$ cat config.mk
export PLATFORM = ihp-sg13g2
export DESIGN_NAME = dma_window_loader
export DESIGN_NICKNAME = d
export VERILOG_FILES = /design/src/rtl/dma_window_loader.sv
export SDC_FILE = /design/constraint.sdc
export NUM_CORES = 1
export LEC_CHECK = 0
export BUFFER_PORTS_ARGS = -buffer_cell sg13g2_buf_1
export CELL_PAD_IN_SITES_DETAIL_PLACEMENT = 0
export CELL_PAD_IN_SITES_GLOBAL_PLACEMENT = 2
export CORE_MARGIN = 18
export CORE_UTILIZATION = 37
export DETAILED_ROUTE_END_ITERATION = 7
export GPL_TIMING_DRIVEN = 1
export PLACE_DENSITY_LB_ADDON = 0.12
export SYNTH_ARGS = -nofsm -noshare
export SYNTH_HDL_FRONTEND = slang
export SYNTH_SLANG_ARGS = --single-unit
$ cat constraint.sdc
create_clock -name clk -period 1.8 [get_ports clk]
set_input_delay 0.18 -clock clk [delete_from_list [all_inputs] [get_ports clk]]
set_output_delay 0.18 -clock clk [all_outputs]
set_load 0.02 [all_outputs]
$ cat src/rtl/dma_window_loader.sv
// dma_window_loader: fetches BLOCK_SIZE consecutive words from main memory,
// packs them into one flat window register and hands the window to the
// convolution datapath over a valid/ready handshake.
module dma_window_loader #(
  parameter int ADDR_WIDTH = 16,
  parameter int DATA_WIDTH = 16,
  parameter int BLOCK_SIZE = 25
) (
  input  logic                             clk,
  input  logic                             rst,
  input  logic                             start,
  input  logic [ADDR_WIDTH-1:0]            base_addr,
  output logic                             busy,
  output logic                             mem_enable,
  output logic                             mem_rw,
  output logic [ADDR_WIDTH-1:0]            mem_address,
  input  logic [DATA_WIDTH-1:0]            mem_rdata,
  output logic [BLOCK_SIZE*DATA_WIDTH-1:0] window_out,
  output logic                             window_valid,
  input  logic                             window_ready,
  output logic                             done
);

  localparam int CW = $clog2(BLOCK_SIZE + 1);

  localparam logic [1:0] IDLE  = 2'd0;
  localparam logic [1:0] FETCH = 2'd1;
  localparam logic [1:0] DRAIN = 2'd2;
  localparam logic [1:0] HOLD  = 2'd3;

  logic [1:0]            state, state_n;
  logic [ADDR_WIDTH-1:0] base_q;
  logic [CW-1:0]         issue_cnt;
  logic [CW-1:0]         cap_cnt;
  logic                  prev_en;   // mem_enable one cycle ago: mem_rdata is live now
  logic                  last_issue;

  assign last_issue = (issue_cnt == CW'(BLOCK_SIZE - 1));

  // Read-only master: the write strobe is never asserted.
  assign mem_rw = 1'b1;

  // The handshake completes in the same cycle ready is seen in HOLD, so done
  // is a decode of the registered state and the live ready input.
  assign done = (state == HOLD) && window_ready;

  // Next-state decode.
  always_comb begin
    state_n = state;
    case (state)
      IDLE:    if (start)        state_n = FETCH;
      FETCH:   if (last_issue)   state_n = DRAIN;
      DRAIN:                     state_n = HOLD;
      HOLD:    if (window_ready) state_n = IDLE;
      default:                   state_n = IDLE;
    endcase
  end

  // State, registered status outputs, request issue and word capture.
  always_ff @(posedge clk) begin
    if (rst) begin
      state        <= IDLE;
      busy         <= 1'b0;
      window_valid <= 1'b0;
      mem_enable   <= 1'b0;
      mem_address  <= '0;
      base_q       <= '0;
      issue_cnt    <= '0;
      cap_cnt      <= '0;
      prev_en      <= 1'b0;
      window_out   <= '0;
    end else begin
      state        <= state_n;
      busy         <= (state_n != IDLE);
      window_valid <= (state_n == HOLD);
      mem_enable   <= (state_n == FETCH);
      prev_en      <= mem_enable;

      if (state == IDLE && start) begin
        base_q      <= base_addr;
        mem_address <= base_addr;
        issue_cnt   <= '0;
        cap_cnt     <= '0;
      end else begin
        // Next request address; wraps modulo 2^ADDR_WIDTH naturally.
        if (state == FETCH && !last_issue) begin
          issue_cnt   <= issue_cnt + CW'(1);
          mem_address <= base_q + ADDR_WIDTH'(issue_cnt + CW'(1));
        end
        // Data returned for last cycle's request lands in word cap_cnt.
        if (prev_en && cap_cnt < CW'(BLOCK_SIZE)) begin
          window_out[cap_cnt*DATA_WIDTH +: DATA_WIDTH] <= mem_rdata;
          cap_cnt <= cap_cnt + CW'(1);
        end
      end
    end
  end

endmodule

# Yosys cells after proc, flatten, opt, wreduce, memory -nomap -nowiden
# Cells that the tools add are included.
[totals] regBits=448 inputBits=36 output_inout_bits=421 wordCells=42
[op_classes] addsub=5 n_lt_le_gt_ge=1 eq_ne=6 shifts=2 muxes=7 bitwise=1 reduce_logical=10
[op_table] op="$bwmux W400" count=1
[op_table] op="$shift A16 B34 Y400 const A" count=1
[op_table] op="$shiftx A16 B34 Y400" count=1
[op_table] op="$neg A9 Y34" count=1
[op_table] op="$mux W16" count=2
[op_table] op="$add A16 B6 Y16" count=1
[op_table] op="$add A5 B1 Y5 const B" count=2
[op_table] op="$pmux W2 S4" count=1
[op_table] op="$add A5 B1 Y6 const B" count=1
[op_table] op="$eq A2 B2 Y1 const B" count=3
[op_table] op="$mux W2" count=3
[op_table] op="$eq A5 B5 Y1 const B" count=1
[op_table] op="$lt A5 B5 Y1 const B" count=1
[op_table] op="$eq A2 B1 Y1 const B" count=2
[op_table] op="$logic_and A1 B1 Y1" count=4
[op_table] op="$reduce_bool A2 Y1" count=2
[op_table] op="$logic_not A2 Y1" count=1
[op_table] op="$reduce_and A2 Y1" count=1
[op_table] op="$reduce_or A2 Y1" count=1
[op_table] op="$logic_not A1 Y1" count=1
[op_table] op="$not A1 Y1" count=1

# Depth between registers and ports, before layout
# Gate-level depths: netlist of run 1.
[depth] depth_word=5 ltp_mapped=11 ltp_nobuf=5

# Least setup slack after synthesis of run 1
# Ideal clock, no wire load.
[synth_path] path_type="in2reg" from="in start" to="reg window_out[326]" setup_ps=127 arrival_ps=1215 t_required_ps=1673 path_slack_ps=459 cell_stages=10 n_path_buf=5 cell_sequence="buf_8 -> nor2b_2 -> buf_8 -> a221oi_1 -> buf_4 -> and3_2 -> buf_8 -> buf_16 -> nand2_2 -> a21oi_2"
[synth_via] elab_chain_cells=3
[synth_rtl] element="from (decl)" line_no="11" text="input logic start,"
[synth_rtl] element="$logic_and A1 B1 Y1" line_no="79" text="if (state == IDLE && start) begin"
[synth_rtl] element="$not A1 Y1 (no source line)"
[synth_rtl] element="$reduce_and A2 Y1 (no source line)"
[synth_rtl] element="to (signal, indexed assignment)" line_no="92" text="window_out[cap_cnt*DATA_WIDTH +: DATA_WIDTH] <= mem_rdata;"
[synth_rtl] element="to (decl)" line_no="18" text="output logic [BLOCK_SIZE*DATA_WIDTH-1:0] window_out,"
# No other way between the ends.
# A chain may end at the register's enable or synchronous reset.

# Worst setup path after layout of run 1
[layout_path] from="reg cap_cnt[2]" to="reg window_out[91]"
[layout_via] elab_chain_cells=3 elab_cells_between_ends=7 cone_classes="add/sub (1); order compare (1); shift (2); mux (1); reduce/logical (2)"
[layout_rtl] element="from (decl)" line_no="34" text="logic [CW-1:0] cap_cnt;"
[layout_rtl] element="from (signal assigned)" line_no="93" text="cap_cnt <= cap_cnt + CW'(1);"
[layout_rtl] element="$neg A9 Y34 / $lt A5 B5 Y1 (equally long branches)" line_no="92, 91"
[layout_rtl] element="$shiftx A16 B34 Y400 (tied with other cells)" line_no="92"
[layout_rtl] element="$bwmux W400 / $reduce_and A2 Y1 (equally long branches)"
# Parallel ways exist; a longest one is shown, timed or not.

==> impl_metrics.tcl, run 1 <==
set metrics [dict create \
    gp_congestion 0.561 \
    hold_slack_ns 0.0660 \
    die_w_um 359 \
    worstReg2RegEnd "window_out[91]$_SDFFE_PP0P_" \
    layout_commonest_cell "nand2_1" \
    period_share 0.935 \
    grt_start_max_net_pins 9 \
    final_cell_mix "nand2_1, buf_1, tiehi" \
    synth_top_flop_cell "dfrbpq_1" \
    ys_seq_elements 448 \
    dpl-instance-area_mm2 0.0445 \
    hpwl_mm 89.4 \
    ys_warn_count 1 \
    grt_pass1_wl_mm 157 \
    cp_max_fo 8 \
    p_sw_frac 0.158 \
    core_area_mm2 0.103 \
    yosysSeqAreaShare 0.570 \
    finalSetupViolations 0 \
    syn_avg_cell_area_um2 16.8 \
    yosysTopAreaCellShare 0.570 \
    final_cell_area_mm2 0.0476 \
    rsz0062_at_grt "false" \
    cts_sinks 448 \
    p_leak_nw 3670 \
    yosys.area.top_type "dfrbpq_1" \
    intPower_mw 19.0 \
    num_rows 85 \
    wl_mm 110 \
    worst_pin_slew_ns 0.634 \
    grt-ovfl-total 0 \
    dieArea_mm2 0.129 \
    synth.distinct_cells 38 \
    fin_setup_tns_ns 0 \
    root_buffer "buf_16" \
    n_tap_cell 0 \
    clock_latency_ns 0.30 \
    fin_crit_ns 1.68 \
    min_from "base_addr[1]" \
    hold_buffers 0 \
    portBuffers 455 \
    syn_inst 2292 \
    reg2reg_slack_ns 0.12 \
    postRouteAntennaNets 0 \
    pwr-share-clk 0.365 \
    skew_ns 0.00616 \
    first_global_vias 18800 \
    clkTransAtPathRegs_ns 0.03 \
    start_util 0.372 \
    worstSetupStartpointType "flop" \
    power.net_switching_mw 3.56 \
    hold_path_end "base_q[1]$_SDFFE_PP0P_" \
    num_antenna_cells 0 \
    layout-drive-gt1-share 0.0694 \
    numCtsBuffers 65 \
    via_per_inst 5.35 \
    crit_arrival_ns 1.85 \
    fmax_ghz 0.594 \
    seqPwrFrac 0.603 \
    wire_per_inst_um 33.3 \
    min_path_type "in -> reg" \
    r2r_cells 8 \
    powerDensity_mw_per_mm2 474 \
    power_frac_comb 0.032 \
    finalHoldViolCount 0 \
    fp.dieH_um 359 \
    synthTopCellsByArea "dfrbpq_1, nand2_1, a21oi_1, buf_4, buf_2" \
    status "complete, no violations" \
    clk_path_buf_depth 3 \
    crit_type "reg -> reg" \
    netlist_area_mm2 0.0385 \
    nNetsFinal 3352 \
    fillers 6318 \
    post-route-drc-count 0 \
    irDropWorstVdd_uv 40100 \
    report.final.slew_viol_count 0 \
    grt_use_total 0.110 \
    cts_tree "done" \
    drtIter0Drc 804 \
    syn_to_final_growth_pct 23.5 \
    first_pass_iters 4 \
    drv_fanout 0 \
    whs_path_depth 3 \
    end_kind "flop" \
    pin_count 457 \
    cts.htree.levels 3 \
    max-cap-violations 0 \
    antenna_found_initial 0 \
    num_vias 17700 \
    slew_headroom 0.747 \
    required_ns 1.96 \
    r2r-start "cap_cnt[2]$_SDFFE_PP0P_" \
]
cells by family (layout without fill, tap and decap cells):
logic type                after synthesis  count (layout)  share of synthesized area
DFF                                   448             448                      0.570
muxes                                   8               8                    0.00377
and+or+nand+nor                      1033            1033                      0.213
buffers and inverters                 301             875                     0.0856
other                                   1             449                   0.000189
xor gates and xnor gates               11              11                    0.00415
AOI/OAI and AO/OA                     490             490                      0.123
synthesized netlist by cell type, drive strengths merged, types with 2 or more instances:
library cell	n
a21o	10
a21oi	407
a221oi	4
a22oi	6
and2	19
and3	8
and4	13
buf	274
dfrbpq	448
inv	27
mux2	8
nand2	793
nand2b	7
nand3	60
nand3b	2
nand4	29
nor2	32
nor2b	34
nor3	16
nor4	4
o21ai	63
or2	12
or3	3
xnor2	6
xor2	5
registers in the layout (all words and copies together) (netlist names):
register / cells
window_out: 400
base_q: 16
mem_address: 16
cap_cnt: 5
issue_cnt: 5
state: 2
busy: 1
mem_enable: 1
prev_en: 1
window_valid: 1
worst max path at each step:
| stage | from | endpoint | slack, ns | cells after the start |
|---|---|---|---|---|
| CTS | cap_cnt[0]$_SDFFE_PP0P_ | window_out[219]$_SDFFE_PP0P_ | 0.09 | 7 |
| floorplan | start | window_out[326]$_SDFFE_PP0P_ | 0.46 | 10 |
| global placement | start | window_out[58]$_SDFFE_PP0P_ | 0.12 | 7 |
| global route | cap_cnt[3]$_SDFFE_PP0P_ | window_out[316]$_SDFFE_PP0P_ | 0.001 | 9 |
| detailed placement | cap_cnt[0]$_SDFFE_PP0P_ | window_out[349]$_SDFFE_PP0P_ | 0.08 | 8 |
| finish | cap_cnt[2]$_SDFFE_PP0P_ | window_out[91]$_SDFFE_PP0P_ | 0.12 | 8 |
final cells by class:
type                    instances  area, um2  area share
inverters                      27        149     0.00313
tie cells                     449       3260      0.0685
multi-input cells            1542      13300       0.279
clock buffers                  65       2950      0.0620
repair buffers                783       6000       0.126
flip-flops and latches        448      21900       0.461
repair_timing:
action	in CTS	in global routing
setup buffers	0	8
endpoints found under the setup margin	0	30
resized for setup	0	6
metrics by stage:
step	utilization	setup slack (ns)	std cells	total power [mW]
after floorplan	-	0.459	2740	14.2
final	0.460	0.118	3314	22.6
after detailed placement	0.430	0.0788	3241	14.4
after global routing	0.460	0.00135	3314	23.1
after CTS	0.459	0.0878	3306	22.6
after global placement	0.430	0.121	3241	14.4
worst max-delay path, stage by stage (launching register included):
cell and delay, ns:
dfrbpq_1 0.21, buf_1 0.16, nor2b_1 0.15, and2_1 0.16, buf_1 0.16, and4_1 0.33, buf_1 0.20, nand2_1 0.09
a21oi_1 0.09
power by group through the flow:
stage	clock network, mW	logic (mW)	registers (mW)
final	8.23	0.722	13.6
after global routing	8.67	0.814	13.6
after CTS	8.32	0.716	13.6
after detailed placement	0	0.713	13.7
after global placement	0	0.712	13.7
after floorplan	0	0.438	13.7
routing by layer:
metal | global-route usage | wire, um | up-vias
Metal1 | - | - | 9411
Metal2 | 0.229 | 50400 | 8156
Metal3 | 0.211 | 59300 | 173
Metal4 | 0 | 745 | 2
Metal5 | 0 | 3 | -
Power figures use the tool's default switching activity.
==> run 2: changes to the inputs <==
Settings changed: SETUP_SLACK_MARGIN set to 0.15, SKIP_CTS_REPAIR_TIMING set to 1.
==> run 2 against run 1 <==
Against the previous run:
- sequential share of layout area down 0.37 points
- sequential power about the same
- critical path depth unchanged
- maximum frequency grew 6.4%
- core utilization rose by 0.37 points
- cell area grew 0.80%
- global-route usage stayed put
- die area is the same
- critical endpoint is now window_out[161]$_SDFFE_PP0P_
==> impl_metrics.tcl, run 2 (synthesis results as in run 1) <==
set metrics [dict create \
    status "complete, no violations" \
    crit_arrival_ns 1.75 \
    postRouteAntennaNets 0 \
    core_area_mm2 0.103 \
    powerDensity_mw_per_mm2 470 \
    post-route-drc-count 0 \
    layout_commonest_cell "nand2_1" \
    root_buffer "buf_16" \
    final_util 0.463 \
    final_cell_area_mm2 0.0479 \
    power_frac_comb 0.032 \
    syn_to_final_growth_pct 24.5 \
    num_antenna_cells 0 \
    first_pass_iters 4 \
    numCtsBuffers 65 \
    critical-path-max-stage-delay_ns 0.38 \
    die_w_um 359 \
    cpLargestDelayFamily "simple AND/OR/NAND/NOR gates" \
    largestRegisters "window_out: 400 flops, base_q: 16 flops, mem_address: 16 flops" \
    largest_reg_flops 400 \
    finalSetupViolations 0 \
    p_leak_nw 3650 \
    clkTransAtPathRegs_ns 0.03 \
    layout-drive-gt1-share 0.0786 \
    min_path_type "in -> reg" \
    hpwl_mm 89.4 \
    seqPwrFrac 0.603 \
    skew_ns 0.00558 \
    intPower_mw 19.0 \
    drv_fanout 0 \
    p_sw_frac 0.158 \
    num_vias 17800 \
    clock_latency_ns 0.30 \
    cts_tree "done" \
    via_per_inst 5.34 \
    num_rows 85 \
    grt_pass1_wl_mm 157 \
    required_ns 1.97 \
    cp_max_fo 8 \
    cp_num_buf_inv 3 \
    n_tap_cell 0 \
    cts_sinks 448 \
    nNetsFinal 3383 \
    grt-ovfl-total 0 \
    fp.dieH_um 359 \
    fillers 6312 \
    report.final.slew_viol_count 0 \
    drtIter0Drc 786 \
    fin_setup_tns_ns 0 \
    final_cell_mix "nand2_1, buf_1, tiehi" \
    pwr-share-clk 0.365 \
    worst_pin_slew_ns 0.462 \
    gp_congestion 0.561 \
    finalHoldViolCount 0 \
    cts.htree.levels 3 \
    crit_type "reg -> reg" \
    slowest_stage "nor2b_1" \
    dp.cells 3241 \
    first_global_vias 18800 \
    start_util 0.372 \
    pin_count 457 \
    wl_mm 111 \
    slew_headroom 0.816 \
    grt_use_total 0.110 \
    period_share 0.879 \
    regMostFlops "window_out" \
    worstSetupStartpointType "flop" \
    max-cap-violations 0 \
    dieArea_mm2 0.129 \
    irDropWorstVdd_uv 40700 \
    power.net_switching_mw 3.55 \
    end_kind "flop" \
    fin_cells 3345 \
    wire_per_inst_um 33.1 \
    grt_start_max_net_pins 9 \
    fin_crit_ns 1.58 \
    hold_slack_ns 0.0667 \
    dpl-instance-area_mm2 0.0445 \
    rsz0062_at_grt "true" \
    clk_path_buf_depth 3 \
    path_cells "or4_1 -> nor2_1 -> buf_8 -> buf_2 -> nor2b_1 -> buf_4 -> nand2_1 -> a21oi_1" \
    portBuffers 455 \
    antenna_found_initial 0 \
    fmax_ghz 0.632 \
]
run 2: cell types whose count changed in the layout (fill, tap and decap cells not counted), moves of 2 or more:
cell and delta:
buf_8 +2, nor2b_1 -7, and4_2 +4, buf_1 +13, buf_2 +6, buf_4 +10
nor2b_2 +7, and4_1 -4
run 2: final cells by class:
cell class	count	area, um2	share of cell area
Multi-Input combinational cell	1542	13300	0.277
Sequential cell	448	21900	0.458
Clock buffer	65	2950	0.0615
Inverter	27	149	0.00310
Tie cell	449	3260	0.0680
Timing Repair Buffer	814	6340	0.132
run 2: final timing paths:
kind | startpoint | to | slack [ns] | depth (start not counted)
hold reg to reg | window_out[365]$_SDFFE_PP0P_ | window_out[365]$_SDFFE_PP0P_ | 0.28 | 2
hold / removal | base_addr[1] | base_q[1]$_SDFFE_PP0P_ | 0.07 | 3
setup / recovery | cap_cnt[0]$_SDFFE_PP0P_ | window_out[161]$_SDFFE_PP0P_ | 0.22 | 8
setup reg to reg | cap_cnt[0]$_SDFFE_PP0P_ | window_out[161]$_SDFFE_PP0P_ | 0.22 | 8
run 2: metrics by stage:
stage | power (mW) | worst slack, ns
finish | 22.6 | 0.218
global route | 23.1 | 0.0749
CTS | 22.6 | 0.0878
detailed placement | 14.4 | 0.0788
global placement | 14.4 | 0.121
floorplan | 14.2 | 0.459
run 2: power groups by stage:
stage                     Sequential, mW  Clock [mW]  Combinational [mW]
after floorplan                     13.7           0               0.438
after global placement              13.7           0               0.712
after detailed placement            13.7           0               0.713
after CTS                           13.6        8.32               0.716
after global routing                13.6        8.67               0.819
final                               13.6        8.22               0.726
run 2: routing by layer:
layer | routed length [um] | GRT usage
Metal4 | 907 | 0
Metal5 | 0 | 0
Metal3 | 59500 | 0.211
Metal2 | 50500 | 0.229
run 2: worst min-delay path: cells and delay by family:
family / cells / cell delay [ns]
buffers and inverters: 1 / 0.06
AOI/OAI and AO/OA: 1 / 0.05
and+or+nand+nor: 1 / 0.03
==> run 3: changes to the inputs <==
==> constraint.sdc (replaced) <==
create_clock -name clk -period 1.8 [get_ports clk]
set_input_delay 0.09 -clock clk [delete_from_list [all_inputs] [get_ports clk]]
set_output_delay 0.09 -clock clk [all_outputs]
set_load 0.02 [all_outputs]
==> run 3 against run 2 <==
Against the previous run:
- maximum frequency is 0.56% higher
- largest power group unchanged
- highest routed layer unchanged
- die area is the same
- register-to-register slack about the same
==> impl_metrics.tcl, run 3 (synthesis results as in run 1) <==
set metrics [dict create \
    status "complete, no violations" \
    r2r_cells 10 \
    syn_to_final_growth_pct 25.8 \
    whs_path_depth 3 \
    first_global_vias 18900 \
    fmax_ghz 0.636 \
    critical-path-max-stage-delay_ns 0.21 \
    min_path_type "in -> reg" \
    report.final.slew_viol_count 0 \
    grt_use_total 0.110 \
    reg2reg_slack_ns 0.23 \
    core_area_mm2 0.103 \
    irDropWorstVdd_uv 44500 \
    fin_setup_tns_ns 0 \
    pin_count 457 \
    skew_ns 0.00831 \
    period_share 0.874 \
    dieArea_mm2 0.129 \
    grt_pass1_wl_mm 156 \
    finalSetupViolations 0 \
    max-cap-violations 0 \
    finalHoldViolCount 0 \
    drtIter0Drc 702 \
    crit_arrival_ns 1.73 \
    post-route-drc-count 0 \
    start_util 0.372 \
    largest_reg_flops 400 \
    clock_latency_ns 0.30 \
    clkTransAtPathRegs_ns 0.03 \
    worst_pin_slew_ns 0.553 \
    fin_cells 3360 \
    hpwl_mm 89.5 \
    powerDensity_mw_per_mm2 467 \
    worstSetupStartpointType "flop" \
    postRouteAntennaNets 0 \
    slew_headroom 0.779 \
    rsz0062_at_grt "true" \
    antenna_found_initial 0 \
    min_from "window_ready" \
    fin_crit_ns 1.57 \
    nNetsFinal 3398 \
    layout-drive-gt1-share 0.0860 \
    slowest_stage "a221oi_1" \
    required_ns 1.95 \
    cts_tree "done" \
    fp.dieH_um 359 \
    path_cells "buf_1 -> and2_2 -> a221oi_1 -> buf_8 -> buf_4 -> nand3_1 -> buf_8 -> buf_2 -> buf_4 -> o21ai_1" \
    wl_mm 111 \
    portBuffers 455 \
    grt_start_max_net_pins 9 \
    num_antenna_cells 0 \
    dp.cells 3241 \
    numCtsBuffers 65 \
    final_cell_mix "nand2_1, buf_1, tiehi" \
    crit_type "reg -> reg" \
    num_vias 18000 \
    root_buffer "buf_16" \
    die_w_um 359 \
    r2r-start "cap_cnt[4]$_SDFFE_PP0P_" \
    drv_fanout 0 \
    grt-ovfl-total 0 \
    first_pass_iters 5 \
    cts.htree.levels 3 \
    layout_commonest_cell "nand2_1" \
    end_kind "flop" \
    largestRegisters "window_out: 400 flops, base_q: 16 flops, mem_address: 16 flops" \
    clk_path_buf_depth 3 \
    gp_congestion 0.562 \
    worstReg2RegEnd "window_out[377]$_SDFFE_PP0P_" \
    cp_max_fo 8 \
    cts_sinks 448 \
    hold_path_end "window_valid$_SDFF_PP0_" \
    num_rows 85 \
    via_per_inst 5.35 \
    p_leak_nw 3650 \
    wire_per_inst_um 33.0 \
    regMostFlops "window_out" \
    n_tap_cell 0 \
]
## run 3: changes by cell type in the layout (fill, tap and decap cells not counted), moves of 4 or more
| cell | change |
|---|---|
| buf_4 | +13 |
| buf_2 | -4 |
| buf_8 | +6 |
| buf_1 | -16 |
| dlygate4sd3_1 | +16 |
## run 3: routing by layer
| layer | wire length, um | share of wire | track usage | vias up |
|---|---|---|---|---|
| Metal5 | 0 | 0 | 0 | - |
| Metal4 | 1090 | 0.0098 | 0.000164 | 0 |
| Metal3 | 59700 | 0.54 | 0.213 | 213 |
| Metal2 | 50200 | 0.45 | 0.225 | 8281 |
| Metal1 | - | - | - | 9492 |
## run 3: cell type report
type | count | area [um2]
Clock buffer | 65 | 2950
Inverter | 27 | 151
Fill cell | 6226 | 55100
Tie cell | 449 | 3260
Timing Repair Buffer | 829 | 6780
Sequential cell | 448 | 21900
Multi-Input combinational cell | 1542 | 13300
## run 3: worst max path at each step
| stage | end | startpoint | slack [ns] |
|---|---|---|---|
| CTS | window_out[282]$_SDFFE_PP0P_ | cap_cnt[0]$_SDFFE_PP0P_ | -0.0001 |
| global route | window_out[377]$_SDFFE_PP0P_ | cap_cnt[4]$_SDFFE_PP0P_ | 0.12 |
| finish | window_out[377]$_SDFFE_PP0P_ | cap_cnt[4]$_SDFFE_PP0P_ | 0.23 |
| global placement | window_out[235]$_SDFFE_PP0P_ | start | -0.07 |
| floorplan | window_out[326]$_SDFFE_PP0P_ | cap_cnt[0]$_SDFFE_PP0P_ | 0.47 |
| detailed placement | window_out[238]$_SDFFE_PP0P_ | start | -0.04 |
## run 3: metrics by stage
step                setup slack, ns  total power, mW  hold WS [ns]  utilization  area [um2]
finish                        0.227             22.6        0.0642        0.468       48400
CTS                       -0.000141             22.6       -0.0667        0.460       47600
floorplan                     0.469             14.2         0.196            -       41800
global placement            -0.0673             14.4         0.277        0.431       44600
global route                  0.124             23.1        0.0308        0.468       48400
detailed placement          -0.0443             14.4         0.279        0.431       44600
## run 3: worst max-delay path: cells and delay by family (launching register included)
kind	cells	cell delay, ns
AO/OA/AOI/OAI	2	0.31
buffers and inverters	6	0.68
AND/OR/NAND/NOR	2	0.25
flip-flops	1	0.17
## run 3: where the power goes
part	internal, mW	switching (mW)
clock	5.25	3.01
sequential	13.6	0.0354
combinational	0.206	0.551
